[src/rtl/conv4x4_mac.sv]
// Two-stage pipelined 4x4 signed dot product: 16 registered products, then a
// balanced adder tree registered into conv_out (2-cycle latency, 1 result/clock).
module conv4x4_mac #(
  parameter int DATA_W = 8,
  parameter int OUT_W  = 25
) (
  input  logic signed [DATA_W-1:0] data_00,
  input  logic signed [DATA_W-1:0] data_01,
  input  logic signed [DATA_W-1:0] data_02,
  input  logic signed [DATA_W-1:0] data_03,
  input  logic signed [DATA_W-1:0] data_10,
  input  logic signed [DATA_W-1:0] data_11,
  input  logic signed [DATA_W-1:0] data_12,
  input  logic signed [DATA_W-1:0] data_13,
  input  logic signed [DATA_W-1:0] data_20,
  input  logic signed [DATA_W-1:0] data_21,
  input  logic signed [DATA_W-1:0] data_22,
  input  logic signed [DATA_W-1:0] data_23,
  input  logic signed [DATA_W-1:0] data_30,
  input  logic signed [DATA_W-1:0] data_31,
  input  logic signed [DATA_W-1:0] data_32,
  input  logic signed [DATA_W-1:0] data_33,
  input  logic signed [DATA_W-1:0] kernel_00,
  input  logic signed [DATA_W-1:0] kernel_01,
  input  logic signed [DATA_W-1:0] kernel_02,
  input  logic signed [DATA_W-1:0] kernel_03,
  input  logic signed [DATA_W-1:0] kernel_10,
  input  logic signed [DATA_W-1:0] kernel_11,
  input  logic signed [DATA_W-1:0] kernel_12,
  input  logic signed [DATA_W-1:0] kernel_13,
  input  logic signed [DATA_W-1:0] kernel_20,
  input  logic signed [DATA_W-1:0] kernel_21,
  input  logic signed [DATA_W-1:0] kernel_22,
  input  logic signed [DATA_W-1:0] kernel_23,
  input  logic signed [DATA_W-1:0] kernel_30,
  input  logic signed [DATA_W-1:0] kernel_31,
  input  logic signed [DATA_W-1:0] kernel_32,
  input  logic signed [DATA_W-1:0] kernel_33,
  input  logic                     clk,
  input  logic                     rst_n,
  output logic signed [OUT_W-1:0]  conv_out
);

  localparam int P_W = 2 * DATA_W;

  logic signed [DATA_W-1:0] data_arr   [16];
  logic signed [DATA_W-1:0] kernel_arr [16];
  logic signed [P_W-1:0]    prod_reg   [16];
  logic signed [P_W:0]      lvl1       [8];
  logic signed [P_W+1:0]    lvl2       [4];
  logic signed [P_W+2:0]    lvl3       [2];
  logic signed [P_W+3:0]    tree_sum;

  // Index r*4+c: pairing is purely positional.
  assign data_arr = '{data_00, data_01, data_02, data_03,
                      data_10, data_11, data_12, data_13,
                      data_20, data_21, data_22, data_23,
                      data_30, data_31, data_32, data_33};
  assign kernel_arr = '{kernel_00, kernel_01, kernel_02, kernel_03,
                        kernel_10, kernel_11, kernel_12, kernel_13,
                        kernel_20, kernel_21, kernel_22, kernel_23,
                        kernel_30, kernel_31, kernel_32, kernel_33};

  genvar gi;
  generate
    for (gi = 0; gi < 16; gi++) begin : g_mul
      always_ff @(posedge clk or negedge rst_n) begin
        if (!rst_n) prod_reg[gi] <= '0;
        else        prod_reg[gi] <= P_W'(data_arr[gi]) * P_W'(kernel_arr[gi]);
      end
    end

    // Each tree level grows one bit, so no level can overflow.
    for (gi = 0; gi < 8; gi++) begin : g_lvl1
      assign lvl1[gi] = (P_W+1)'(prod_reg[2*gi]) + (P_W+1)'(prod_reg[2*gi+1]);
    end
    for (gi = 0; gi < 4; gi++) begin : g_lvl2
      assign lvl2[gi] = (P_W+2)'(lvl1[2*gi]) + (P_W+2)'(lvl1[2*gi+1]);
    end
    for (gi = 0; gi < 2; gi++) begin : g_lvl3
      assign lvl3[gi] = (P_W+3)'(lvl2[2*gi]) + (P_W+3)'(lvl2[2*gi+1]);
    end
  endgenerate

  assign tree_sum = (P_W+4)'(lvl3[0]) + (P_W+4)'(lvl3[1]);

  always_ff @(posedge clk or negedge rst_n) begin
    if (!rst_n) conv_out <= '0;
    else        conv_out <= OUT_W'(tree_sum);
  end

endmodule

[config.mk]
export PLATFORM = asap7
export DESIGN_NAME = conv4x4_mac
export DESIGN_NICKNAME = d
export VERILOG_FILES = /design/src/rtl/conv4x4_mac.sv
export SDC_FILE = /design/constraint.sdc
export NUM_CORES = 2
export LEC_CHECK = 0
export ABC_AREA = 1
export BUFFER_PORTS_ARGS = -buffer_cell BUFx2_ASAP7_75t_R
export CAP_MARGIN = 0
export CORE_AREA = 2 2 38.8 57.3
export CORNER = BC
export DETAILED_ROUTE_END_ITERATION = 16
export DIE_AREA = 0 0 40.8 59.3
export PLACE_DENSITY_LB_ADDON = 0.15
export SLEW_MARGIN = 25
export SYNTH_ARGS = -nofsm -noshare
export SYNTH_HDL_FRONTEND = slang
export SYNTH_SLANG_ARGS = --single-unit
[constraint.sdc]
# times in ps, capacitances in fF
create_clock -name clk -period 1192 [get_ports clk]
set_input_delay 119.2 -clock clk [delete_from_list [all_inputs] [get_ports clk]]
set_output_delay 119.2 -clock clk [all_outputs]
set_load 5 [all_outputs]
-- After elaboration in Yosys (flattened, before gate mapping)
Cells that the tools add are included.
W data, S select, Z words.
- output and inout bits: 25
- input port bits: 258
- logic and storage cells: 48
- register bits: 276
- $mul: 16
- add/subtract/negate cells: 15
- operator list (kind ; count):
    $mul A8 B8 Y16 ; 16
    $add A16 B16 Y17 ; 8
    $add A17 B17 Y18 ; 4
    $add A18 B18 Y19 ; 2
    $add A19 B19 Y20 ; 1

-- Depth between registers and ports, before layout
- word-level depth: 4
- gate-level depth with buffers: 26
- mapped depth without buffers: 25

-- Worst setup path before layout
No wires, ideal clock.
- path kind: input-to-reg
- from: input port data_22[1]
- to: register prod_reg[95] (netlist bit)
- required time: 1176.9 ps
- stages: 23
- path buffers: 1
- setup slack: 600.7 ps
- arrival: 576.2 ps
- setup time: 15.1 ps
- cell sequence: BUFx2 -> AND2x2 -> XOR2x2 -> AO32x1 -> FAx1 -> INVx1 -> FAx1 -> INVx1 -> FAx1 -> OA22x2 -> AOI22x1 -> FAx1 -> INVx1 -> FAx1 -> INVx1 -> FAx1 -> INVx1 -> OA21x2 -> OA21x2 -> AND2x2 -> AOI21x1 -> NOR2x1 -> NOR3x1
- cells in the longest elaborated chain, start to end: 1
- ends and longest elaborated chain (item ; RTL line ; text):
    start: declaration ; 17 ; input logic signed [DATA_W-1:0] data_22,
    $mul A8 B8 Y16 ; 69 ; else prod_reg[gi] <= P_W'(data_arr[gi]) * P_W'(kernel_arr[gi]);
    end signal: indexed assignment ; 69 ;
    end: declaration ; 48 ; logic signed [P_W-1:0] prod_reg [16];
Every way passes these cells.

-- Worst setup path after layout
- from: register prod_reg[18] (netlist bit)
- to: register conv_out[18]
- cells in the longest elaborated chain, start to end: 4
- ends and longest elaborated chain (item ; RTL line ; text):
    $add A16 B16 Y17 ; 75 ; assign lvl1[gi] = (P_W+1)'(prod_reg[2*gi]) + (P_W+1)'(prod_reg[2*gi+1]);
    $add A17 B17 Y18 ; 78 ; assign lvl2[gi] = (P_W+2)'(lvl1[2*gi]) + (P_W+2)'(lvl1[2*gi+1]);
    $add A18 B18 Y19 ; 81 ; assign lvl3[gi] = (P_W+3)'(lvl2[2*gi]) + (P_W+3)'(lvl2[2*gi+1]);
    $add A19 B19 Y20 ; 85 ; assign tree_sum = (P_W+4)'(lvl3[0]) + (P_W+4)'(lvl3[1]);
    net tree_sum[18] ; 52 ; logic signed [P_W+3:0] tree_sum;
    end signal: assignment ; 89 ; else conv_out <= OUT_W'(tree_sum);
    end: declaration ; 41 ; output logic signed [OUT_W-1:0] conv_out
The timed path passes the listed nets, and every way through them passes these cells.

==> impl_results.md <==
* Status: finished, final reports clean
* Worst path slowest cell: FAx1
* Clock buffer depth at 3
* Clock latency at the later pin of the worst-skew pair at slightly below 70 ps
* Reg2reg start: prod_reg[18]
* Crit Path Max Fanout at 3
* Fin nets at around 7700
* Proportion of layout cells with a drive suffix above 1 at ~29%
* Crit path DAT at around 670 ps
* Largest net degree at the start of global routing at approximately 100
* Critical Path RT at 1241 ps
* # rows at about 200
* Remaining antenna violation count at 0
* CTS Buf Count at 17
* Fin. max-slew vios at 0
* Syn-to-layout area delta at 5.228%
* Slew of the pin with the lowest slew margin at around 190 ps
* Crit path top cell by count: FAx1
* Synthesized cell area at between 700 and 800 um^2
* Synth top area cells: FAx1 28%, DFFASRHQNx1 14%, XOR2x2 10%, INVx1 9.8%, AND2x2 8.5%
* Largest area contributor in the netlist: FAx1
* Number of global-route vias before repair at 45520
* Via count at 43590
* WS Path Type: reg2reg
* Post-synth top cells: 1624 x INVx1, 1003 x FAx1, 705 x AND2x2
* Die Ht at ~60 um
* Worst-path cell chain: INVx1 > FAx1 > FAx1 > FAx1 > INVx1 > FAx1 > FAx1 > FAx1 > INVx1 > NAND2x1 > INVx1 > FAx1 > INVx1 > AO21x1 > AO21x1 > AO221x1 > AO21x1 > AO21x1 > AO21x1 > XOR2x2
* CTS tree: built
* Total routed wirelength at ~16000 um
* Top-count cell post-synth: INVx1
* Post-route minimum period at 624.9 ps
* Startpoint types: register
* CP Buf/Inv Count at 5
* Max reg flops at ~260
* # DRC at 0
* Tot GR Track Use at about 8.2%
* Initial core utilization at between 30% and 40%
* Antenna diodes at 0
* Critical Path Source: prod_reg[18]
* Core Box Area at between 2000 and 2500 um^2
* Die Width at between 40 and 50 um
* Wire per inst at around 2.3 um
* Critical path capture point type: register
* H-tree depth at 1
* Iteration-0 DRC Markers at 850
* Clock root buffer: BUFx16f
* Worst-path clk slew at about 14 ps
* Final hold vios at 0
* Slowest stage delay, CP at 72 ps
* Sequential area share after synthesis at 14.41%
* Worst min-delay path class: in2async
* Fin crit share at 52.42%
* First-pass DRT Iterations at 4
* FFs w/ async S/R, synth at 100.0%
* Max Cap Violations at 0
* RSZ-0062 raised after global routing: no
* Synth Warn # at 1
* Synth top area share at approximately 28%
* Setup Viol. Count Final at 0
* Synth Flop Type: DFFASRHQNx1
* Hold Buf Count CTS at 0
* Top delay family on crit path: adder cells
* I/O Buffers at roughly 280
* Vias per cell at approximately 6.3
* Max transition margin at about 41%
* Synth Register Bits at 276
* Die footprint at 2419 um^2
* Post-Syn Instances at 6110
* Library cells used by synthesis at 44
* Total grt overflow at 0
* Layout fillers at about 11000
* GP Congestion at 0.5890
* Ports at about 280
* Post-cts sizing count at 0
* Number of setup buffers added after CTS at 0
* DP HPWL at roughly 15000 um
* Global-route wire length before repair at approximately 25000 um
* Setup TNS at 0 ps
* Max Fclk at approximately 1.6 GHz
* CTS sink cnt at roughly 280
* Clk_skew at between 7 and 8 ps
* Post-Syn Area per Cell at 0.1188 um^2
metal layers:
metal  vias up  track usage, %  routed length [um]
M1       15650               -                   -
M2       26380           15.27                4856
M3        1338           20.35                9710
M4         215           1.234                 813
M5           2           2.207                 735
M6           0               0                   0
M7           -               0                   0
path summary, 6_finish.rpt:
kind / end / slack [ps] / cells after the start
max: conv_out[18] / 567 / 20
min: prod_reg[46] / 50 / 1
max reg2reg: conv_out[18] / 567 / 20
min reg2reg: conv_out[0] / 58 / 2
max in group asynchronous: prod_reg[229] / 964 / 3
min in group clk: conv_out[0] / 58 / 2
layout by cell type (no fill, tap or decap), types with 3 or more instances in the layout:
cell         count
BUFx24          14
AND3x1          36
AO32x1          22
AND2x4          11
OA21x2          93
MAJx2           35
FAx1          1003
AO22x1          21
OAI21x1        120
OA211x2          3
AO221x1          3
AOI22x1         14
NAND2x2         13
AOI21x1        129
AO21x1         122
NAND2x1        444
XOR2x1          11
XOR2x2         473
INVx3            7
NOR2x2          10
NOR3x1          31
OA22x2          16
XNOR2x1         10
INVx2           25
OAI22x1          8
TIEHIx1        276
BUFx16f          4
OR3x1            3
DFFASRHQNx1    276
OR2x2           33
BUFx2          282
INVx1         1624
INVx4            8
AND2x2         705
NAND3x1         52
XNOR2x2        107
NOR2x1         398
AOI211x1         3
cell families after synthesis:
logic type	synth area share [%]
buf+inv	12.77
simple gates	22.17
fa+ha+maj	28.83
xor+xnor	13.32
compound gates	8.483
flops	14.41
other cells	0.006025
metrics by stage:
| stage | util, % | setup WS [ps] | std cells | hold slack, ps | cell area [um^2] |
|---|---|---|---|---|---|
| 2_1_floorplan | - | 600.7 | 6385 | 52.86 | 738.0 |
| 3_3_place_gp | 37.30 | 567.9 | 6943 | 58.15 | 754.4 |
| 3_5_place_dp | 37.30 | 569.3 | 6943 | 58.19 | 754.4 |
| 4_1_cts | 37.75 | 567.7 | 6973 | 39.17 | 763.6 |
| 5_1_grt | 37.77 | 545.0 | 6974 | 45.79 | 763.9 |
| 6_report | 37.77 | 567.1 | 6974 | 49.87 | 763.9 |
cell type report:
type / count / area [um^2] / share of cell area [%]
tie cells: 276 / 12.07 / 1.580
flip-flops and latches: 276 / 104.6 / 13.70
clock inverters: 11 / 1.793 / 0.2348
multi-input cells: 3936 / 528.6 / 69.19
well taps: 511 / 14.90 / 1.951
inverters: 1659 / 73.28 / 9.593
clock buffers: 19 / 7.392 / 0.9676
repair buffers: 286 / 21.27 / 2.785
Power is left out: the tool's default activity adds up to more than one toggle a clock period on the data nets, which glitch-free logic cannot reach.
